This run uses the ASAP7 PDK with modified .lib files. The gates' delay, capacitance and power values were changed, so the results differ from those of the original ASAP7. The other PDK files (.lef, .gds, wire RC) are unchanged.

**config.mk**
```make
export PLATFORM = asap7
export DESIGN_NAME = sync_fifo_flags
export DESIGN_NICKNAME = d
export VERILOG_FILES = /design/src/rtl/sync_fifo_flags.sv
export SDC_FILE = /design/constraint.sdc
export NUM_CORES = 1
export LEC_CHECK = 0
export BUFFER_PORTS_ARGS = -buffer_cell BUFx2_ASAP7_75t_R
export CELL_PAD_IN_SITES_DETAIL_PLACEMENT = 0
export CELL_PAD_IN_SITES_GLOBAL_PLACEMENT = 1
export CORE_MARGIN = 2
export CORE_UTILIZATION = 54
export CORNER = TC
export DETAILED_ROUTE_END_ITERATION = 6
export HOLD_SLACK_MARGIN = 3.0
export PLACE_DENSITY = 0.91
export SETUP_SLACK_MARGIN = 15.0
export SLEW_MARGIN = 25
export SYNTH_ARGS = -nofsm -noshare
export SYNTH_HDL_FRONTEND = slang
export SYNTH_SLANG_ARGS = --single-unit
export TC_NLDM_LIB_FILES = /design/modified/asap7sc7p5t_AO_RVT_TT_nldm_211120.lib /design/modified/asap7sc7p5t_INVBUF_RVT_TT_nldm_220122.lib /design/modified/asap7sc7p5t_OA_RVT_TT_nldm_211120.lib /design/modified/asap7sc7p5t_SIMPLE_RVT_TT_nldm_211120.lib /design/modified/asap7sc7p5t_SEQ_RVT_TT_nldm_220123.lib
export TNS_END_PERCENT = 10
```
**constraint.sdc**
```tcl
# times in ps, capacitances in fF
create_clock -name clk -period 510 [get_ports clk]
set_input_delay 102 -clock clk [delete_from_list [all_inputs] [get_ports clk]]
set_output_delay 102 -clock clk [all_outputs]
set_load 1 [all_outputs]
```
**src/rtl/sync_fifo_flags.sv**
```systemverilog
// Single-clock FIFO with fill count, almost-full/almost-empty thresholds,
// overflow/underflow pulses and a selectable first-word-fall-through read port.
module sync_fifo_flags #(
    parameter int WIDTH     = 8,
    parameter int DEPTH     = 16,
    parameter int AF_THRESH = 14,
    parameter int AE_THRESH = 2,
    parameter int FWFT      = 0
) (
    input  logic                     clk,
    input  logic                     reset_n,
    input  logic                     wr_en,
    input  logic [WIDTH-1:0]         write_data,
    input  logic                     rd_en,
    output logic [WIDTH-1:0]         read_data,
    output logic                     full,
    output logic                     empty,
    output logic                     almost_full,
    output logic                     almost_empty,
    output logic [$clog2(DEPTH):0]   count,
    output logic                     overflow,
    output logic                     underflow
);

    localparam int AW = $clog2(DEPTH);
    localparam int CW = AW + 1;
    localparam logic [CW-1:0] C_FULL = CW'(DEPTH);
    localparam logic [CW-1:0] C_AF   = CW'(AF_THRESH);
    localparam logic [CW-1:0] C_AE   = CW'(AE_THRESH);

    logic [WIDTH-1:0] r_mem [DEPTH];
    logic [AW-1:0]    r_wr_ptr;
    logic [AW-1:0]    r_rd_ptr;
    logic [CW-1:0]    r_count;
    logic             r_full;
    logic             r_empty;
    logic             r_almost_full;
    logic             r_almost_empty;
    logic             r_overflow;
    logic             r_underflow;

    logic             w_wr_acc;
    logic             w_rd_acc;
    logic [CW-1:0]    w_count_nxt;

    // Acceptance uses the registered flags, i.e. the state before the edge.
    assign w_wr_acc = wr_en && !r_full;
    assign w_rd_acc = rd_en && !r_empty;

    always_comb begin
        // NOTE: default assignment first so every path drives the signal and no latch is inferred.
        w_count_nxt = r_count;
        case ({w_wr_acc, w_rd_acc})
            2'b10:   w_count_nxt = r_count + CW'(1);
            2'b01:   w_count_nxt = r_count - CW'(1);
            default: w_count_nxt = r_count;
        endcase
    end

    // NOTE: non-blocking assignments for all clocked state so every register samples pre-edge values.
    always_ff @(posedge clk or negedge reset_n) begin
        if (!reset_n) begin
            r_wr_ptr       <= '0;
            r_rd_ptr       <= '0;
            r_count        <= '0;
            r_full         <= 1'b0;
            r_empty        <= 1'b1;
            r_almost_full  <= 1'b0;
            r_almost_empty <= 1'b1;
            r_overflow     <= 1'b0;
            r_underflow    <= 1'b0;
        end else begin
            if (w_wr_acc) r_wr_ptr <= r_wr_ptr + AW'(1);
            if (w_rd_acc) r_rd_ptr <= r_rd_ptr + AW'(1);
            r_count        <= w_count_nxt;
            r_full         <= (w_count_nxt == C_FULL);
            r_empty        <= (w_count_nxt == '0);
            r_almost_full  <= (w_count_nxt >= C_AF);
            r_almost_empty <= (w_count_nxt <= C_AE);
            r_overflow     <= wr_en && r_full;
            r_underflow    <= rd_en && r_empty;
        end
    end

    // NOTE: storage has no reset; only pointers and count define which words are valid.
    always_ff @(posedge clk) begin
        if (w_wr_acc) r_mem[r_wr_ptr] <= write_data;
    end

    generate
        if (FWFT != 0) begin : g_fwft
            // Head word shown directly; forced to zero while empty for a tidy idle bus.
            assign read_data = r_empty ? '0 : r_mem[r_rd_ptr];
        end else begin : g_reg
            logic [WIDTH-1:0] r_read_data;
            always_ff @(posedge clk or negedge reset_n) begin
                if (!reset_n)      r_read_data <= '0;
                else if (w_rd_acc) r_read_data <= r_mem[r_rd_ptr];
            end
            assign read_data = r_read_data;
        end
    endgenerate

    assign full         = r_full;
    assign empty        = r_empty;
    assign almost_full  = r_almost_full;
    assign almost_empty = r_almost_empty;
    assign count        = r_count;
    assign overflow     = r_overflow;
    assign underflow    = r_underflow;

endmodule
```
**asap7_excerpts/config.mk**
```make
# Some lines of asap7/config.mk
# A value set with ?= is a default, which the design's own settings replace.
export DONT_USE_CELLS          = *x1p*_ASAP7* *xp*_ASAP7*
export DONT_USE_CELLS          += SDF* ICG*
export IO_PLACER_H             ?= M4
export IO_PLACER_V             ?= M5
export MIN_ROUTING_LAYER       ?= M2
export MIN_CLK_ROUTING_LAYER   ?= M4
export MAX_ROUTING_LAYER       ?= M7
```
**asap7_excerpts/tech.lef**
```lef
# Some lines of asap7/lef/asap7_tech_1x_201209.lef
LAYER M2
  TYPE ROUTING ;
  DIRECTION HORIZONTAL ;
  WIDTH 0.018 ;
  PITCH 0.045 0.036 ;
END M2
LAYER M3
  TYPE ROUTING ;
  DIRECTION VERTICAL ;
  PITCH 0.036 ;
  WIDTH 0.018 ;
END M3
LAYER M4
  TYPE ROUTING ;
  DIRECTION HORIZONTAL ;
  PITCH 0.048 ;
  WIDTH 0.024 ;
END M4
LAYER M5
  TYPE ROUTING ;
  DIRECTION VERTICAL ;
  PITCH 0.048 ;
  WIDTH 0.024 ;
END M5
LAYER M6
  TYPE ROUTING ;
  DIRECTION HORIZONTAL ;
  PITCH 0.064 ;
  WIDTH 0.032 ;
END M6
LAYER M7
  TYPE ROUTING ;
  DIRECTION VERTICAL ;
  PITCH 0.064 ;
  WIDTH 0.032 ;
  TYPE ROUTING ;
  DIRECTION VERTICAL ;
END M7
# Some lines of asap7/lef/asap7sc7p5t_28_R_1x_220121a.lef
SITE asap7sc7p5t
  CLASS CORE ;
  SIZE 0.054 BY 0.270 ;
END asap7sc7p5t
```
**asap7_excerpts/setRC.tcl**
```tcl
# Some lines of asap7/setRC.tcl
# Resistance in kohm and capacitance in fF, per um of wire. Final timing uses extracted values instead.
set_layer_rc -layer M2 -resistance 4.62311E-02 -capacitance 1.84542E-01
set_layer_rc -layer M3 -resistance 3.63251E-02 -capacitance 1.53955E-01
set_layer_rc -layer M4 -resistance 2.03083E-02 -capacitance 1.89434E-01
set_layer_rc -layer M5 -resistance 1.93005E-02 -capacitance 1.71593E-01
set_layer_rc -layer M6 -resistance 1.18619E-02 -capacitance 1.76146E-01
set_layer_rc -layer M7 -resistance 1.25311E-02 -capacitance 1.47030E-01
set_wire_rc -signal -resistance 3.23151E-02 -capacitance 1.73323E-01
set_wire_rc -clock -resistance 5.13971E-02 -capacitance 1.44549E-01
```
**asap7_excerpts/modified/cells.lib**
```liberty
/* Modified .lib (not the original ASAP7 values) */
/* An excerpt, not the whole library; the values are the modified ones that the flow read. It holds,
   for a selection of cell families, the type with the most total area after synthesis of the first
   run. Some cells of the worst setup path after synthesis of the first run are included. Delay
   tables are given for some arcs of that path, cut to the rows and columns near its slews and
   loads. Of an arc's conditions, only those that set its delay on the path are kept. The other
   tables are samples, cut to their first index points. Units and nominal conditions, the same in
   each file, are given once. Everything else is left out. */
/* /design/modified/asap7sc7p5t_AO_RVT_TT_nldm_211120.lib (modified) */
library (asap7sc7p5t_AO_RVT_TT_nldm_211120) {
  delay_model : table_lookup;
  capacitive_load_unit (1,ff);
  leakage_power_unit : "1pW";
  time_unit : "1ps";
  voltage_unit : "1V";
  input_threshold_pct_fall : 50;
  input_threshold_pct_rise : 50;
  nom_voltage : 0.7;
  output_threshold_pct_fall : 50;
  output_threshold_pct_rise : 50;
  slew_lower_threshold_pct_fall : 10;
  slew_lower_threshold_pct_rise : 10;
  slew_upper_threshold_pct_fall : 90;
  slew_upper_threshold_pct_rise : 90;
  lu_table_template (delay_template_7x7_x1) {
    variable_1 : input_net_transition;
    variable_2 : total_output_net_capacitance;
  }
  cell (AO21x1_ASAP7_75t_R) {
    area : 0.08748;
    leakage_power () {
      value : 116.48;
    }
    pin (Y) {
      direction : output;
      function : "(A1 * A2) + (B)";
      max_capacitance : 46.08;
    }
    pin (A1) {
      direction : input;
      capacitance : 0.606067;
      rise_capacitance : 0.606067;
      fall_capacitance : 0.596752;
    }
    pin (A2) {
      direction : input;
      capacitance : 0.621322;
      rise_capacitance : 0.621322;
      fall_capacitance : 0.620875;
    }
    pin (B) {
      direction : input;
      capacitance : 0.622103;
      rise_capacitance : 0.615316;
      fall_capacitance : 0.622103;
    }
  }
  cell (AO32x1_ASAP7_75t_R) {
    area : 0.11664;
    pin (Y) {
      direction : output;
      function : "(A1 * A2 * A3) + (B1 * B2)";
      max_capacitance : 46.08;
      timing () {
        related_pin : "B1";
        timing_sense : positive_unate;
        timing_type : combinational;
        when : "(A1 * A2 * !A3 * B2)";
        cell_rise (delay_template_7x7_x1) {
          index_1 ("5, 10");
          index_2 ("0.72, 1.44");
          values ( \
            "12.0919, 14.1901", \
            "12.9307, 15.028" \
          );
        }
      }
    }
    pin (A1) {
      direction : input;
      capacitance : 0.547615;
      rise_capacitance : 0.543377;
      fall_capacitance : 0.547615;
    }
    pin (A2) {
      direction : input;
      capacitance : 0.45439;
      rise_capacitance : 0.45439;
      fall_capacitance : 0.450368;
    }
    pin (A3) {
      direction : input;
      capacitance : 0.507206;
      rise_capacitance : 0.507206;
      fall_capacitance : 0.502546;
    }
    pin (B1) {
      direction : input;
      capacitance : 0.482926;
      rise_capacitance : 0.482926;
      fall_capacitance : 0.48291;
    }
    pin (B2) {
      direction : input;
      capacitance : 0.437235;
      rise_capacitance : 0.437235;
      fall_capacitance : 0.431067;
    }
  }
}
/* /design/modified/asap7sc7p5t_INVBUF_RVT_TT_nldm_220122.lib (modified) */
library (asap7sc7p5t_INVBUF_RVT_TT_nldm_211120) {
  lu_table_template (delay_template_7x7_x1) {
    variable_1 : input_net_transition;
    variable_2 : total_output_net_capacitance;
  }
  cell (BUFx2_ASAP7_75t_R) {
    area : 0.0729;
    leakage_power () {
      value : 92.7697;
    }
    pin (Y) {
      direction : output;
      function : "A";
      max_capacitance : 92.16;
      timing () {
        related_pin : "A";
        timing_sense : positive_unate;
        timing_type : combinational;
        cell_rise (delay_template_7x7_x1) {
          index_1 ("5, 10, 20");
          index_2 ("1.44, 2.88, 5.76");
          values ( \
            "13.3685, 15.9859, 20.7024", \
            "14.7718, 17.3342, 22.1371", \
            "17.322, 19.9017, 24.5974" \
          );
        }
      }
    }
    pin (A) {
      direction : input;
      capacitance : 0.55565;
      rise_capacitance : 0.55565;
      fall_capacitance : 0.555599;
    }
  }
  cell (INVx1_ASAP7_75t_R) {
    area : 0.04374;
    leakage_power () {
      value : 42.9734;
    }
    pin (Y) {
      direction : output;
      function : "!A";
      max_capacitance : 46.08;
      timing () {
        related_pin : "A";
        timing_sense : negative_unate;
        timing_type : combinational;
        cell_rise (delay_template_7x7_x1) {
          index_1 ("5, 10");
          index_2 ("0.72, 1.44, 2.88");
          values ( \
            "3.93708, 5.60951, 8.87803", \
            "4.95864, 6.62106, 9.86835" \
          );
        }
      }
    }
    pin (A) {
      direction : input;
      capacitance : 0.495942;
      rise_capacitance : 0.495942;
      fall_capacitance : 0.495718;
    }
  }
}
/* /design/modified/asap7sc7p5t_OA_RVT_TT_nldm_211120.lib (modified) */
library (asap7sc7p5t_OA_RVT_TT_nldm_211120) {
  lu_table_template (delay_template_7x7_x1) {
    variable_1 : input_net_transition;
    variable_2 : total_output_net_capacitance;
  }
  power_lut_template (power_template_7x7_x1) {
    variable_1 : input_transition_time;
    variable_2 : total_output_net_capacitance;
  }
  cell (OA21x2_ASAP7_75t_R) {
    area : 0.10206;
    leakage_power () {
      value : 138.701;
    }
    pin (Y) {
      direction : output;
      function : "(A1 * B) + (A2 * B)";
      max_capacitance : 92.16;
      timing () {
        related_pin : "A1";
        timing_sense : positive_unate;
        timing_type : combinational;
        cell_rise (delay_template_7x7_x1) {
          index_1 ("5, 10, 20");
          index_2 ("1.44, 2.88, 5.76");
          values ( \
            "11.5692, 13.592, 17.1029", \
            "12.4034, 14.4248, 17.9313", \
            "14.219, 16.2098, 19.7225" \
          );
        }
      }
      internal_power () {
        related_pin : "B";
        when : "(!A1 * A2)";
        rise_power (power_template_7x7_x1) {
          index_1 ("5, 10");
          index_2 ("1.44, 2.88");
          values ( \
            "0.197377, 0.206915", \
            "0.193169, 0.20242" \
          );
        }
      }
    }
    pin (A1) {
      direction : input;
      capacitance : 0.549137;
      rise_capacitance : 0.541674;
      fall_capacitance : 0.549137;
    }
    pin (A2) {
      direction : input;
      capacitance : 0.579042;
      rise_capacitance : 0.578085;
      fall_capacitance : 0.579042;
    }
    pin (B) {
      direction : input;
      capacitance : 0.566927;
      rise_capacitance : 0.566927;
      fall_capacitance : 0.55946;
    }
  }
}
/* /design/modified/asap7sc7p5t_SIMPLE_RVT_TT_nldm_211120.lib (modified) */
library (asap7sc7p5t_SIMPLE_RVT_TT_nldm_211120) {
  lu_table_template (delay_template_7x7_x1) {
    variable_1 : input_net_transition;
    variable_2 : total_output_net_capacitance;
  }
  power_lut_template (power_template_7x7_x1) {
    variable_1 : input_transition_time;
    variable_2 : total_output_net_capacitance;
  }
  cell (AND2x2_ASAP7_75t_R) {
    area : 0.08748;
    pin (Y) {
      direction : output;
      function : "(A * B)";
      max_capacitance : 92.16;
      timing () {
        related_pin : "A";
        timing_sense : positive_unate;
        timing_type : combinational;
        cell_fall (delay_template_7x7_x1) {
          index_1 ("5, 10, 20");
          index_2 ("1.44, 2.88, 5.76");
          values ( \
            "12.9947, 15.0305, 18.4872", \
            "14.1213, 16.2199, 19.6269", \
            "16.5227, 18.5455, 21.9755" \
          );
        }
      }
    }
    pin (A) {
      direction : input;
      capacitance : 0.391494;
      rise_capacitance : 0.391494;
      fall_capacitance : 0.380783;
    }
    pin (B) {
      direction : input;
      capacitance : 0.426321;
      rise_capacitance : 0.42608;
      fall_capacitance : 0.426321;
    }
  }
  cell (AND3x1_ASAP7_75t_R) {
    area : 0.08748;
    leakage_power () {
      value : 81.6156;
    }
    pin (Y) {
      direction : output;
      function : "(A * B * C)";
      max_capacitance : 46.08;
      timing () {
        related_pin : "B";
        timing_sense : positive_unate;
        timing_type : combinational;
        cell_rise (delay_template_7x7_x1) {
          index_1 ("20, 40, 80");
          index_2 ("0.72, 1.44");
          values ( \
            "17.1352, 19.5517", \
            "19.6663, 22.1656", \
            "23.4604, 25.9765" \
          );
        }
      }
    }
    pin (A) {
      direction : input;
      capacitance : 0.477702;
      rise_capacitance : 0.477173;
      fall_capacitance : 0.477702;
    }
    pin (B) {
      direction : input;
      capacitance : 0.447942;
      rise_capacitance : 0.447942;
      fall_capacitance : 0.438292;
    }
    pin (C) {
      direction : input;
      capacitance : 0.447355;
      rise_capacitance : 0.447355;
      fall_capacitance : 0.436814;
    }
  }
  cell (AND4x1_ASAP7_75t_R) {
    area : 0.10206;
    pin (Y) {
      direction : output;
      function : "(A * B * C * D)";
      max_capacitance : 46.08;
      timing () {
        related_pin : "C";
        timing_sense : positive_unate;
        timing_type : combinational;
        cell_rise (delay_template_7x7_x1) {
          index_1 ("10, 20, 40");
          index_2 ("0.72, 1.44");
          values ( \
            "19.5968, 22.2938", \
            "20.7824, 23.4777", \
            "22.9548, 25.6753" \
          );
        }
      }
    }
    pin (A) {
      direction : input;
      capacitance : 0.481642;
      rise_capacitance : 0.480705;
      fall_capacitance : 0.481642;
    }
    pin (B) {
      direction : input;
      capacitance : 0.447542;
      rise_capacitance : 0.447542;
      fall_capacitance : 0.438347;
    }
    pin (C) {
      direction : input;
      capacitance : 0.444936;
      rise_capacitance : 0.444936;
      fall_capacitance : 0.434233;
    }
    pin (D) {
      direction : input;
      capacitance : 0.459901;
      rise_capacitance : 0.459901;
      fall_capacitance : 0.44939;
    }
  }
  cell (FAx1_ASAP7_75t_R) {
    area : 0.20412;
    leakage_power () {
      value : 258.871;
    }
    pin (CON) {
      direction : output;
      function : "(!A * !B) + (!A * !CI) + (!B * !CI)";
      max_capacitance : 46.08;
      timing () {
        related_pin : "CI";
        timing_sense : negative_unate;
        timing_type : combinational;
        when : "(!A * B)";
        cell_rise (delay_template_7x7_x1) {
          index_1 ("5, 10");
          index_2 ("1.44, 2.88, 5.76");
          values ( \
            "12.6666, 18.6055, 30.3697", \
            "13.4564, 19.4002, 31.2747" \
          );
        }
      }
    }
    pin (SN) {
      direction : output;
      function : "(A * B * !CI) + (A * !B * CI) + (!A * B * CI) + (!A * !B * !CI)";
      max_capacitance : 46.08;
    }
    pin (A) {
      direction : input;
      capacitance : 1.49811;
      rise_capacitance : 1.4951;
      fall_capacitance : 1.49811;
    }
    pin (B) {
      direction : input;
      capacitance : 1.6373;
      rise_capacitance : 1.63661;
      fall_capacitance : 1.6373;
    }
    pin (CI) {
      direction : input;
      capacitance : 1.22546;
      rise_capacitance : 1.22369;
      fall_capacitance : 1.22546;
    }
  }
  cell (NAND2x1_ASAP7_75t_R) {
    area : 0.08748;
    leakage_power () {
      value : 56.566;
    }
    pin (Y) {
      direction : output;
      function : "(!A) + (!B)";
      max_capacitance : 46.08;
      timing () {
        related_pin : "A";
        timing_sense : negative_unate;
        timing_type : combinational;
        cell_rise (delay_template_7x7_x1) {
          index_1 ("5, 10");
          index_2 ("0.72, 1.44, 2.88");
          values ( \
            "8.19791, 10.5396, 15.107", \
            "9.55307, 11.9717, 16.5238" \
          );
        }
      }
      internal_power () {
        related_pin : "B";
        rise_power (power_template_7x7_x1) {
          index_1 ("5, 10");
          index_2 ("0.72, 1.44, 2.88");
          values ( \
            "0.207468, 0.215721, 0.222405", \
            "0.199306, 0.205772, 0.213251" \
          );
        }
      }
    }
    pin (A) {
      direction : input;
      capacitance : 0.831754;
      rise_capacitance : 0.831754;
      fall_capacitance : 0.801336;
    }
    pin (B) {
      direction : input;
      capacitance : 0.831878;
      rise_capacitance : 0.830628;
      fall_capacitance : 0.831878;
    }
  }
  cell (NOR2x1_ASAP7_75t_R) {
    area : 0.08748;
    leakage_power () {
      value : 99.296;
    }
    pin (Y) {
      direction : output;
      function : "(!A * !B)";
      max_capacitance : 46.08;
      timing () {
        related_pin : "A";
        timing_sense : negative_unate;
        timing_type : combinational;
        cell_rise (delay_template_7x7_x1) {
          index_1 ("5, 10, 20");
          index_2 ("0.72, 1.44");
          values ( \
            "7.02708, 9.15136", \
            "8.16553, 10.3066", \
            "9.97305, 12.3555" \
          );
        }
      }
    }
    pin (A) {
      direction : input;
      capacitance : 0.901224;
      rise_capacitance : 0.867369;
      fall_capacitance : 0.901224;
    }
    pin (B) {
      direction : input;
      capacitance : 0.915462;
      rise_capacitance : 0.915462;
      fall_capacitance : 0.913239;
    }
  }
  cell (OR3x1_ASAP7_75t_R) {
    area : 0.08748;
    leakage_power () {
      value : 108.665;
    }
    pin (Y) {
      direction : output;
      function : "(A) + (B) + (C)";
      max_capacitance : 46.08;
      timing () {
        related_pin : "A";
        timing_sense : positive_unate;
        timing_type : combinational;
        cell_rise (delay_template_7x7_x1) {
          index_1 ("5, 10");
          index_2 ("0.72, 1.44, 2.88");
          values ( \
            "11.8412, 14.5648, 19.7408", \
            "13.3326, 16.0511, 21.2352" \
          );
        }
      }
    }
    pin (A) {
      direction : input;
      capacitance : 0.485037;
      rise_capacitance : 0.485037;
      fall_capacitance : 0.483318;
    }
    pin (B) {
      direction : input;
      capacitance : 0.453511;
      rise_capacitance : 0.444229;
      fall_capacitance : 0.453511;
    }
    pin (C) {
      direction : input;
      capacitance : 0.453745;
      rise_capacitance : 0.443598;
      fall_capacitance : 0.453745;
    }
  }
  cell (TIEHIx1_ASAP7_75t_R) {
    area : 0.04374;
    leakage_power () {
      value : 0.613783;
    }
    pin (H) {
      direction : output;
      function : "1";
    }
  }
  cell (XNOR2x2_ASAP7_75t_R) {
    area : 0.16038;
    leakage_power () {
      value : 191.595;
    }
    pin (Y) {
      direction : output;
      function : "(A * B) + (!A * !B)";
      max_capacitance : 92.16;
      timing () {
        related_pin : "B";
        timing_sense : negative_unate;
        timing_type : combinational;
        when : "!A";
        cell_fall (delay_template_7x7_x1) {
          index_1 ("5, 10");
          index_2 ("1.44, 2.88, 5.76");
          values ( \
            "28.3275, 31.3606, 36.2918", \
            "29.5589, 32.5639, 37.4996" \
          );
        }
      }
    }
    pin (A) {
      direction : input;
      capacitance : 1.03101;
      rise_capacitance : 1.0265;
      fall_capacitance : 1.03101;
    }
    pin (B) {
      direction : input;
      capacitance : 0.996769;
      rise_capacitance : 0.996769;
      fall_capacitance : 0.885916;
    }
  }
}
/* /design/modified/asap7sc7p5t_SEQ_RVT_TT_nldm_220123.lib (modified) */
library (asap7sc7p5t_SEQ_RVT_TT_nldm_220123) {
  lu_table_template (delay_template_7x7) {
    variable_1 : input_net_transition;
    variable_2 : total_output_net_capacitance;
  }
  power_lut_template (passive_power_template_7x1) {
    variable_1 : input_transition_time;
  }
  cell (DFFHQNx1_ASAP7_75t_R) {
    area : 0.2916;
    leakage_power () {
      value : 257.305;
    }
    pin (QN) {
      direction : output;
      function : "IQN";
      max_capacitance : 46.08;
      timing () {
        related_pin : "CLK";
        timing_sense : non_unate;
        timing_type : rising_edge;
        cell_rise (delay_template_7x7) {
          index_1 ("5, 10");
          index_2 ("0.72, 1.44");
          values ( \
            "23.4428, 25.8792", \
            "24.3056, 26.7448" \
          );
        }
      }
    }
    pin (CLK) {
      direction : input;
      capacitance : 0.550694;
      rise_capacitance : 0.550382;
      fall_capacitance : 0.550694;
      internal_power () {
        when : "(!D * !QN)";
        fall_power (passive_power_template_7x1) {
          index_1 ("5, 10, 20");
          values ( \
            "0.77468, 0.770047, 0.762083" \
          );
        }
      }
    }
    pin (D) {
      direction : input;
      capacitance : 0.648234;
      rise_capacitance : 0.648234;
      fall_capacitance : 0.644619;
    }
    ff (IQN,IQNN) {
      clocked_on : "CLK";
      next_state : "!D";
    }
  }
}
```
(results with the modified .lib)
Word level (Yosys, flattened, before mapping)
Memory sizes are Yosys's and may differ from the RTL's. A register that Yosys moved wholly into a read port is not among the register bits.
Cells that the tools add are included.
{ "word_totals": {"regBits": 19, "in_bits": 12, "wordCells": 30, "ramBits": 128, "mem_count": 1, "romBits": 0, "latch_bits": 0, "output_inout_bits": 19} }
{ "op_classes": {"n_eq_ne": 3, "n_addsub": 4, "order_cmp": 2, "multipliers": 0, "n_mux": 3, "n_bitwise": 0, "n_reduce_logical": 8, "div_mod_pow": 0, "shifts": 0} }
{ "mem_list": {"columns": ["memory", "depth", "width", "read_ports", "rd_clocked_by_memory_dff", "write_ports", "line", "text"], "rows": [
  ["r_mem", 16, 8, 1, 1, 1, "31", "logic [WIDTH-1:0] r_mem [DEPTH];"]
]} }
{ "ops": {"columns": ["op", "n"], "rows": [
  ["case mux 5 bit (2 select lines)", 1],
  ["adder 4 x 1 -> 4 bit, second input constant", 2],
  ["adder 5 x 1 -> 5 bit, second input constant", 1],
  ["== test 5 bit, second input constant", 1],
  [">= comparator 5 x 4 -> 1 bit, second input constant", 1],
  ["<= comparator 5 x 2 -> 1 bit, second input constant", 1],
  ["logical NOT 5 bit", 1],
  ["subtractor 5 x 1 -> 5 bit, second input constant", 1],
  ["logical AND 1 bit", 4],
  ["logical NOT 1 bit", 3],
  ["== test 2 x 1 -> 1 bit, second input constant", 1],
  ["== test 2 bit, second input constant", 1],
  ["two-way mux 1 bit", 2]
]} }

Longest topological paths before layout
Gate-level depths: netlist of the first run.
{ "logic_depth": {"depth_word": 5, "depth_mapped": 9, "ltp_nobuf": 9} }

Worst setup path before layout of the first run
No wires, ideal clock.
{ "synth_path": {"path_type": "input-to-reg", "startpoint": "input port rd_en", "endpoint": "register r_full, in the netlist full", "n_path_buf": 0, "path_slack_ps": 265.1, "setup_time_ps": 9.4, "t_required_ps": 500.6, "path_stages": 8, "t_arrival_ps": 235.4, "path_cell_list": "AND2x2 > AND2x2 > FAx1 > AND3x1 > AO32x1 > XNOR2x2 > INVx1 > AND4x1"} }
{ "synth_via": {"elab_chain_cells": 4, "elab_cells_between_ends": 5, "classes_between": "eq/ne: 3; mux: 1; reduce/logical: 1"} }
{ "synth_lines": {"columns": ["element", "line", "text"], "rows": [
  ["start: declaration", "14", "input logic rd_en,"],
  ["logical AND 1 bit (*)", "48", "assign w_rd_acc = rd_en && !r_empty;"],
  ["== test 2 x 1 -> 1 bit / == test 2 bit (equally long branches)", "53", "case ({w_wr_acc, w_rd_acc})"],
  ["case mux 5 bit (2 select lines) (*)", "53", null],
  ["net w_count_nxt[4]", "44", "logic [CW-1:0] w_count_nxt;"],
  ["== test 5 bit (*)", "76", "r_full <= (w_count_nxt == C_FULL);"],
  ["end signal: assignment", "76", null],
  ["end: declaration", "35", "logic r_full;"]
]} }
Mark *: on every way through the listed nets, which the timed path passes. The rest lies on a longest branch.
A chain may end at the register's enable or synchronous reset.

Worst setup path after layout of the first run
{ "layout_path": {"startpoint": "input port wr_en", "endpoint": "memory r_mem[15][7]"} }
{ "layout_via": {"elab_chain_cells": 3} }
{ "layout_lines": {"columns": ["element", "line", "text"], "rows": [
  ["start: declaration", "12", "input logic wr_en,"],
  ["logical AND 1 bit", "47", "assign w_wr_acc = wr_en && !r_full;"],
  ["two-way mux 1 bit", "87", "if (w_wr_acc) r_mem[r_wr_ptr] <= write_data;"],
  ["two-way mux 1 bit (implied by the code)", "87", null],
  ["end: declaration", "31", null]
]} }
No other way between the ends.

The excerpt's cells in the synthesized netlist of the first run
{ "synth_cell_usage": {"columns": ["lib_cell", "n", "total_area_um2"], "rows": [
  ["DFFHQNx1", 128, 37.325],
  ["OA21x2", 130, 13.268],
  ["NAND2x1", 128, 11.197],
  ["AO21x1", 73, 6.386],
  ["NOR2x1", 52, 4.549],
  ["INVx1", 95, 4.155],
  ["BUFx2", 49, 3.572],
  ["AND3x1", 20, 1.750],
  ["XNOR2x2", 10, 1.604],
  ["AND2x2", 17, 1.487],
  ["OR3x1", 11, 0.962],
  ["AND4x1", 8, 0.816],
  ["AO32x1", 2, 0.233],
  ["FAx1", 1, 0.204],
  ["TIEHIx1", 1, 0.044],
  ["other types (13)", 83, 18.590],
  ["all cells", 808, 106.142]
]} }

Worst setup path after synthesis of the first run, arc by arc
No wires, ideal clock.
{ "synth_launch": {"path_type": "input-to-reg", "input_arrival_ps": 102.0} }
{ "synth_path_arcs": {"columns": ["lib_cell", "pins", "edge_in_out", "input_slew_ps", "load_cap_fF", "arc_delay_ps"], "rows": [
  ["AND2x2", "A -> Y", "fall -> fall", 0.0, 4.68, 16.0],
  ["AND2x2", "A -> Y", "fall -> fall", 13.3, 2.73, 16.8],
  ["FAx1", "CI -> CON", "fall -> rise", 9.2, 1.55, 13.8],
  ["AND3x1", "B -> Y", "rise -> rise", 24.6, 0.48, 16.9],
  ["AO32x1", "B1 -> Y", "rise -> rise", 7.2, 1.00, 13.3],
  ["XNOR2x2", "B -> Y", "rise -> fall", 8.5, 1.36, 29.0],
  ["INVx1", "A -> Y", "fall -> rise", 9.8, 2.09, 8.0],
  ["AND4x1", "C -> Y", "rise -> rise", 11.9, 0.65, 19.6]
]} }
{ "synth_capture": {"t_arrival_ps": 235.4, "t_required_ps": 500.6, "path_slack_ps": 265.1} }

(results with the modified .lib)
==> results.cfg, run 1 <==
[outcome]
status = complete, no violations

[worst_setup_path]
criticalPathCategory = in2reg
cp.arrival_ps = 287
crit_path_end = r_mem[15][7]$_DFFE_PP_
end_kind = flip-flop
regToRegEndpoint = r_mem[15][7]$_DFFE_PP_
regToRegSetupSlack_ps = 293
worstPathRequired_ps = 563
worstPathMaxFanout = 17
reg2reg_from = full$_DFF_PN0_
startpoint = wr_en
cp-start-kind = input pin
rr_worst_depth = 5

[placed_design]
gp_congestion = 0.572
dpl.hpwl_microns = 1370
io_buffers = 30
place_ws_ps = 218

[clocking]
h-tree-depth = 4
cts_sinks = 155
clockRootBuffer = BUFx4
cts_hold_buf = 0
insertion_delay_ps = 67
cts_resized = 0
clk_pin_slew_ps = 13
postCtsSetupBuffers = 0
cts_made_buffers = 17
clock_path_buffers = 2
tritoncts = built

[sta]
slew_headroom_pct = 57.4
fin_skew_ps = 4.96
rsz0062_at_grt = false
setup_viol = 0
fin_crit_sh_pct = 45.8
fin_setup_tns_ps = 0
final_max_slew_viol_count = 0
hold_violations = 0
post-route-min-period_ps = 233
holdWs_ps = 31.6
setup_ws_ps = 277
tightest_slew_ps = 136
max_freq_ghz = 4.28

[power_and_ir_drop]
internal_power_mw = 1.64
irDropWorstVdd_mv = 5.06
seqPwrFrac_pct = 44.4
p_leak_nw = 80.1
p_per_area_nw_per_um2 = 20400
clockPowerShare_pct = 14.4
combinationalPowerShare_pct = 41.2
sw_frac_of_total_pct = 28.8
p_switching_uw = 665

[logic_synthesis]
async_reset_ff_share_pct = 17.4
synthCells = 808
synthFlopType = DFFHQNx1
ys_seq_area_share_pct = 44.8
synth_area_per_cell_sq_um = 0.131
ys_ff_latch = 155
yosys_warnings = 1
synth_cell_types = 28
syn_area_sq_um = 106

[detailed_routing]
dr.pass1.iters = 4
first_iter_violations = 195
route.detailed.drc = 0
final_antenna_net_count = 0
drt-total-wl_microns = 1980
dr_total_vias = 6721
via_per_inst = 7.12
wl_per_cell_microns = 2.10

[global_route]
grt_pass1_wl_microns = 3100
grt_max_degree = 44
grt_usage_pct = 7.48
first_global_vias = 5931
gr-total-overflow = 0

[floorplanning]
die_x_microns = 18.0
initial_core_util_pct = 55.3
dieArea_sq_um = 325
io_pins = 31
core_sq_um = 192
die_h_microns = 18.0
row_count = 51

[finish]
antenna_cells = 0
areaGrowthSynthToFinish_pct = 6.44
nets = 842
drive_gt1_share_pct = 30.8
fillers = 962
final_core_utilization_pct = 58.9

[hold_path]
hp-class = reg2reg

[flow_run]
timing.max_cap.violations = 0
-- registers in the layout, summed over array words and instances, names as in the netlist --
register / flops
read_data: 8
empty: 1
underflow: 1
r_wr_ptr: 4
almost_empty: 1
r_mem: 128
full: 1
overflow: 1
r_rd_ptr: 4
almost_full: 1
count: 5
-- Yosys cell counts, types with 3 or more instances --
master,count,area (sq um)
AND4x1,8,0.816
NAND2x1,128,11.2
XNOR2x2,10,1.60
OA222x2,16,2.80
OR3x1,11,0.962
OAI21x1,3,0.350
OA21x2,130,13.3
BUFx12f,4,1.05
AND2x2,17,1.49
AND3x1,20,1.75
AO21x1,73,6.39
BUFx2,49,3.57
BUFx6f,4,0.583
OA211x2,16,1.87
NOR2x1,52,4.55
DFFASRHQNx1,27,10.2
DFFHQNx1,128,37.3
INVx1,95,4.16
AO221x1,5,0.729
-- how the worst min path moves through the flow --
stage / cells after the start / from / endpoint
final: 2 / r_mem[5][6]$_DFFE_PP_ / r_mem[5][6]$_DFFE_PP_
after global routing: 2 / r_mem[5][6]$_DFFE_PP_ / r_mem[5][6]$_DFFE_PP_
after CTS: 2 / r_mem[5][6]$_DFFE_PP_ / r_mem[5][6]$_DFFE_PP_
after detailed placement: 2 / r_mem[5][7]$_DFFE_PP_ / r_mem[5][7]$_DFFE_PP_
after global placement: 2 / r_mem[9][1]$_DFFE_PP_ / r_mem[9][1]$_DFFE_PP_
after floorplan: 2 / r_mem[5][0]$_DFFE_PP_ / r_mem[5][0]$_DFFE_PP_
-- per-stage QoR --
stage               cells  cell area (sq um)  power, mW
finish                944                113       2.31
global route          944                113       2.37
detailed placement    912                108       1.98
floorplan             834                107       1.89
CTS                   944                113       2.31
global placement      910                107       1.96
-- kinds of logic after synthesis --
logic type | after synthesis | synth area share, %
AOI/OAI and AO/OA | 247 | 24.5
and+or+nand+nor | 240 | 20.0
DFF | 155 | 44.8
buffers and inverters | 154 | 8.98
xor gates and xnor gates | 10 | 1.51
adders and majority gates | 1 | 0.192
other | 1 | 0.0412
-- metal layers --
metal / part of all wire [%] / GRT usage, % / up-vias / wire, microns
M6: 0 / 0 / 0 / 0
M3: 47 / 14.2 / 365 / 929
M1: - / - / 2670 / -
M2: 42 / 18.6 / 3647 / 827
M7: 0 / 0 / - / 0
M5: 2.0 / 1.86 / 0 / 39
M4: 9.4 / 1.87 / 39 / 187
-- worst max-delay path, cell delays in order --
cell and delay [ps]:
BUFx2 18, NAND2x2 13, OR3x1 46, OR3x1 71
NAND2x1 20, OA21x2 14
-- power by group through the flow --
stage	logic [mW]	registers (mW)	clock network, mW
5_1_grt	0.992	1.03	0.347
2_1_floorplan	0.874	1.01	0
6_report	0.950	1.02	0.333
3_3_place_gp	0.909	1.05	0
3_5_place_dp	0.946	1.04	0
4_1_cts	0.949	1.03	0.336
-- layout by cell type, fill, tap and decap left out, types with 17 or more instances in the layout --
| cell | n |
|---|---|
| AND3x1 | 20 |
| DFFASRHQNx1 | 27 |
| DFFHQNx1 | 128 |
| BUFx2 | 30 |
| OA21x2 | 130 |
| INVx1 | 96 |
| TIEHIx1 | 27 |
| AO21x1 | 73 |
| NOR2x1 | 52 |
| NAND2x1 | 128 |
| AND2x2 | 17 |
-- layout make-up --
type                    count  area, sq um  area share (%)
clock buffers              20         3.70            3.28
clock inverters            12         1.37            1.21
inverters                  95         4.16            3.68
multi-input cells         498         49.0            43.4
flip-flops and latches    155         47.6            42.1
well taps                 102         2.97            2.63
tie cells                  27         1.18            1.05
repair buffers             35         3.03            2.68
Power figures use the tool's default switching activity.
==> run 2, diff against run 1 <==
--- a/config.mk
+++ b/config.mk
@@ -9,11 +9,11 @@
 export CELL_PAD_IN_SITES_DETAIL_PLACEMENT = 0
 export CELL_PAD_IN_SITES_GLOBAL_PLACEMENT = 1
 export CORE_MARGIN = 2
-export CORE_UTILIZATION = 54
+export CORE_UTILIZATION = 50
 export CORNER = TC
 export DETAILED_ROUTE_END_ITERATION = 6
 export HOLD_SLACK_MARGIN = 3.0
-export PLACE_DENSITY = 0.91
+export PLACE_DENSITY = 0.86
 export SETUP_SLACK_MARGIN = 15.0
 export SLEW_MARGIN = 25
 export SYNTH_ARGS = -nofsm -noshare
==> constraint.sdc (replaced) <==
# times in ps, capacitances in fF
create_clock -name clk -period 240 [get_ports clk]
set_input_delay 48 -clock clk [delete_from_list [all_inputs] [get_ports clk]]
set_output_delay 48 -clock clk [all_outputs]
set_load 1 [all_outputs]
(results with the modified .lib)
==> results.cfg, run 2 (synthesis results as in run 1) <==
[floorplanning]
io_pins = 31
dieArea_sq_um = 345
core_sq_um = 207
row_count = 53
die_h_microns = 18.6
initial_core_util_pct = 51.3
die_x_microns = 18.6

[sta]
rsz0062_at_grt = false
final_max_slew_viol_count = 0
hold_violations = 0
slew_headroom_pct = 65.2
fin_skew_ps = 4.14
tightest_slew_ps = 111
post-route-min-period_ps = 198
setup_viol = 0
holdWs_ps = 7.40
fin_setup_tns_ps = 0
max_freq_ghz = 5.06
fin_crit_sh_pct = 82.3

[power_and_ir_drop]
sw_frac_of_total_pct = 28.8
seqPwrFrac_pct = 44.1
irDropWorstVdd_mv = 11.0
p_per_area_nw_per_um2 = 43200
clockPowerShare_pct = 14.8
p_switching_mw = 1.41
internal_power_mw = 3.50
p_leak_nw = 80.9
combinationalPowerShare_pct = 41.1

[clocking]
tritoncts = built
insertion_delay_ps = 65
clockRootBuffer = BUFx4
h-tree-depth = 4
cts_sinks = 155
cts_made_buffers = 17
clock_path_buffers = 2
clk_pin_slew_ps = 13
postCtsSetupBuffers = 0

[worst_setup_path]
rr_worst_depth = 6
regToRegEndpoint = r_mem[11][2]$_DFFE_PP_
reg2reg_from = full$_DFF_PN0_
worstPathMaxFanout = 16
worst_path_max_delay_cell = OR3x1
crit_top_cell = OR3x1
max_stage_delay_ps = 45
end_kind = flip-flop
regToRegSetupSlack_ps = 42
cp-start-kind = flip-flop
cp_cell_sequence = NAND2x2 > OR3x1 > OR3x1 > BUFx3 > NAND2x1 > OA21x2
worstPathRequired_ps = 297
criticalPathCategory = reg2reg
cp.arrival_ps = 255

[placed_design]
postPlaceCellArea_sq_um = 108
gp_congestion = 0.562
dpl.hpwl_microns = 1380
io_buffers = 30

[detailed_routing]
final_antenna_net_count = 0
route.detailed.drc = 0
dr.pass1.iters = 3
drt-total-wl_microns = 1980
wl_per_cell_microns = 2.07
first_iter_violations = 114
dr_total_vias = 6755
via_per_inst = 7.07

[hold_path]
hold_depth = 2
hp-class = in2reg
min-delay-start = wr_en
hold_path_end = overflow$_DFF_PN0_

[global_route]
grt_pass1_wl_microns = 3110
first_global_vias = 6062
grt_max_degree = 55
gr-total-overflow = 0
grt_usage_pct = 7.00

[finish]
top_register = r_mem
design_area_sq_um = 114
layout_commonest_cell = OA21x2
antenna_cells = 0
final_cell_mix = OA21x2, NAND2x1, DFFHQNx1
areaGrowthSynthToFinish_pct = 7.09
largest_register_ffs = 128
nets = 850
drive_gt1_share_pct = 31.5

[flow_run]
timing.max_cap.violations = 0

[outcome]
status = complete, no violations
run 2: layer usage:
layer	GRT usage [%]	wire length (microns)	part of all wire, %	vias up
M1	-	-	-	2686
M2	16.5	845	43	3734
M3	13.9	940	47	303
M4	2.01	163	8.2	32
M5	1.64	34	1.7	0
M6	0	0	0	0
M7	0	0	0	-
run 2: worst max-delay path: cells and delay by family, from the launching register on:
| kind | cells | cell delay, ps |
|---|---|---|
| buffers and inverters | 1 | 24 |
| DFF | 1 | 40 |
| AOI/OAI and AO/OA | 1 | 12 |
| and+or+nand+nor | 4 | 105 |
run 2: through the flow:
step / setup WS, ps / std cells / power [mW] / utilization, %
finish: 42.4 / 956 / 4.91 / 54.9
global route: 37.8 / 956 / 5.05 / 54.9
CTS: 46.0 / 956 / 4.92 / 54.9
detailed placement: 22.1 / 923 / 4.20 / 52.3
global placement: 27.6 / 923 / 4.18 / 52.3
floorplan: 49.1 / 834 / 4.01 / -
run 2: timing repair:
item,in CTS,in global routing
gates resized for setup,0,0
hold buffers,1,0
hold endpoints to repair,1,0
run 2: worst max-delay path by stage:
stage | to | startpoint | slack (ps)
global placement | full$_DFF_PN0_ | rd_en | 28
detailed placement | full$_DFF_PN0_ | rd_en | 22
finish | r_mem[11][2]$_DFFE_PP_ | full$_DFF_PN0_ | 42
global route | r_mem[15][2]$_DFFE_PP_ | full$_DFF_PN0_ | 38
floorplan | full$_DFF_PN0_ | rd_en | 49
CTS | r_mem[11][2]$_DFFE_PP_ | full$_DFF_PN0_ | 46
run 2: power by group through the flow:
stage                     Clock, mW  Sequential, mW  Combinational, mW
after CTS                     0.733            2.17               2.02
after floorplan                   0            2.16               1.86
after global routing          0.755            2.19               2.10
after detailed placement          0            2.20               2.01
final                         0.728            2.17               2.02
after global placement            0            2.19               1.99
run 2: area by class of cell:
cell class | instances | area (sq um)
Fill cell | 1032 | 93.4
Multi-Input combinational cell | 498 | 49.0
Sequential cell | 155 | 47.6
Inverter | 95 | 4.16
Clock buffer | 21 | 3.88
Timing Repair Buffer | 43 | 3.43
Tap cell | 106 | 3.09
Clock inverter | 11 | 1.37
Tie cell | 27 | 1.18
==> run 3, diff against run 2 <==
--- a/config.mk
+++ b/config.mk
@@ -5,6 +5,7 @@
 export SDC_FILE = /design/constraint.sdc
 export NUM_CORES = 1
 export LEC_CHECK = 0
+export ABC_AREA = 1
 export BUFFER_PORTS_ARGS = -buffer_cell BUFx2_ASAP7_75t_R
 export CELL_PAD_IN_SITES_DETAIL_PLACEMENT = 0
 export CELL_PAD_IN_SITES_GLOBAL_PLACEMENT = 1
==> constraint.sdc (replaced) <==
# times in ps, capacitances in fF
create_clock -name clk -period 184 [get_ports clk]
set_input_delay 36.8 -clock clk [delete_from_list [all_inputs] [get_ports clk]]
set_output_delay 36.8 -clock clk [all_outputs]
set_load 1 [all_outputs]
(results with the modified .lib)
==> results.cfg, run 3 <==
[clocking]
clk_pin_slew_ps = 17
insertion_delay_ps = 67
clockRootBuffer = BUFx4
cts_sinks = 155
clock_path_buffers = 2
tritoncts = built
h-tree-depth = 4
cts_made_buffers = 17

[finish]
final_cell_mix = INVx1, DFFHQNx1, AO21x1
nets = 1004
final_core_utilization_pct = 58.2
fillers = 1192
largest_register_ffs = 128
design_area_sq_um = 130
drive_gt1_share_pct = 24.2
stdcell_count = 1114
areaGrowthSynthToFinish_pct = 13.8
antenna_cells = 0
layout_commonest_cell = INVx1
top_register = r_mem

[floorplanning]
die_h_microns = 19.1
die_x_microns = 19.1
initial_core_util_pct = 51.1
core_sq_um = 223
io_pins = 31
row_count = 55
dieArea_sq_um = 365

[power_and_ir_drop]
p_leak_nw = 94.3
p_per_area_nw_per_um2 = 50400
irDropWorstVdd_mv = 14.6
power_mw = 6.53

[logic_synthesis]
synth_xor_area_share_pct = 0.845
syn_area_sq_um = 114
yosys_warnings = 1
synthFlopType = DFFHQNx1
synth_comb_area_leader = compound AO/OA/AOI/OAI gates
ys_top_cells_by_area = DFFHQNx1, DFFASRHQNx1, AO21x1
synthAdderAreaFrac_pct = 0.179
synth_top_area_share_pct = 32.8
synthSimpleGateAreaFrac_pct = 18.0
ys_seq_area_share_pct = 41.7
synthTopCellsByCount = INVx1, DFFHQNx1, AO21x1
yosys.area.top_type = DFFHQNx1
synth_area_per_cell_sq_um = 0.125
synth_cell_types = 26
synthCells = 911
async_reset_ff_share_pct = 17.4
ys_ff_latch = 155
synth.most_common_cell = INVx1
synth-compound-area-share_pct = 28.1

[sta]
setup_viol = 0
final_max_slew_viol_count = 0
fin_skew_ps = 5.48
setup_ws_ps = 10.5
fin_setup_tns_ps = 0
slew_headroom_pct = 61.2
hold_violations = 0
tightest_slew_ps = 124
post-route-min-period_ps = 174
holdWs_ps = 6.05
fin_crit_sh_pct = 94.3
rsz0062_at_grt = true
max_freq_ghz = 5.76

[detailed_routing]
dr_total_vias = 7566
drt-total-wl_microns = 2220
via_per_inst = 6.79
wl_m2_microns = 885
dr.pass1.iters = 4
wl_per_cell_microns = 2.00
first_iter_violations = 206
final_antenna_net_count = 0
m4WireLength_microns = 200
route.detailed.drc = 0
wl_m3_microns = 1100

[outcome]
status = complete, no violations

[global_route]
grt_usage_pct = 7.51
grt_max_degree = 33
gr-total-overflow = 0
grt_pass1_wl_microns = 3550
first_global_vias = 7029

[placed_design]
placed_cells = 1054
io_buffers = 30
dpl.hpwl_microns = 1510
gp_congestion = 0.549
place_ws_ps = 4.51
postPlaceCellArea_sq_um = 119

[worst_setup_path]
worstPathRequired_ps = 247
worstPathMaxFanout = 16
cp.arrival_ps = 236
criticalPathCategory = reg2reg
end_kind = flip-flop
cp-start-kind = flip-flop

[flow_run]
timing.max_cap.violations = 0

[hold_path]
hp-class = in2reg
run 3: area by class of cell:
| cell class | count | area, sq um | share of cell area [%] |
|---|---|---|---|
| timing repair buffer | 99 | 8.98 | 6.93 |
| tap | 110 | 3.21 | 2.47 |
| clock inverter | 14 | 4.46 | 3.44 |
| inverter | 155 | 6.82 | 5.26 |
| multi-input combinational | 536 | 53.9 | 41.6 |
| clock buffer | 18 | 3.51 | 2.71 |
| sequential | 155 | 47.6 | 36.7 |
| tie | 27 | 1.18 | 0.911 |
run 3: what timing repair did:
item / CTS / global route
pin swaps: 0 / 4
endpoints found under the hold margin: 38 / 9
gates cloned: 0 / 1
hold buffers: 17 / 4
gates resized for setup: 2 / 8
setup buffers: 1 / 5
setup endpoints to repair: 4 / 69
run 3: final timing paths:
path                                       start                endpoint  slack (ps)  cells past startpoint
max reg2reg                       full$_DFF_PN0_  r_mem[14][0]$_DFFE_PP_          10                      7
max                               full$_DFF_PN0_  r_mem[14][0]$_DFFE_PP_          10                      7
max in group asynchronous                reset_n         empty$_DFF_PN1_         135                      2
min reg2reg                r_mem[0][5]$_DFFE_PP_   r_mem[0][5]$_DFFE_PP_          26                      1
min                                        wr_en      overflow$_DFF_PN0_           6                      3
min in group asynchronous                reset_n     underflow$_DFF_PN0_          11                      2
run 3: power breakdown:
group / leakage (nW) / total [mW] / switching (mW) / internal (mW)
Clock: 6.06 / 1.05 / 0.519 / 0.529
Combinational: 50.2 / 2.76 / 1.40 / 1.36
Sequential: 38.0 / 2.73 / 0.201 / 2.52
run 3: logic make-up after synthesis:
family	count (synthesis)
AO/OA/AOI/OAI	303
XOR/XNOR	6
AND/OR/NAND/NOR	226
buffers and inverters	219
flip-flops	155
other	1
adder cells (fa/ha/maj)	1
run 3: worst max-delay path: stages, from the launching register on:
cell	delay, ps
DFFASRHQNx1	30
BUFx3	15
NAND2x2	11
OR3x1	34
OR3x1	31
BUFx6f	20
NAND2x1	15
OAI21x1	7
run 3: routing by layer:
metal  up-vias  GRT usage (%)
M1        3048              -
M2        4114           17.3
M3         372           15.4
M4          30           2.29
M5           2           1.41
M6           0              0
M7           -              0
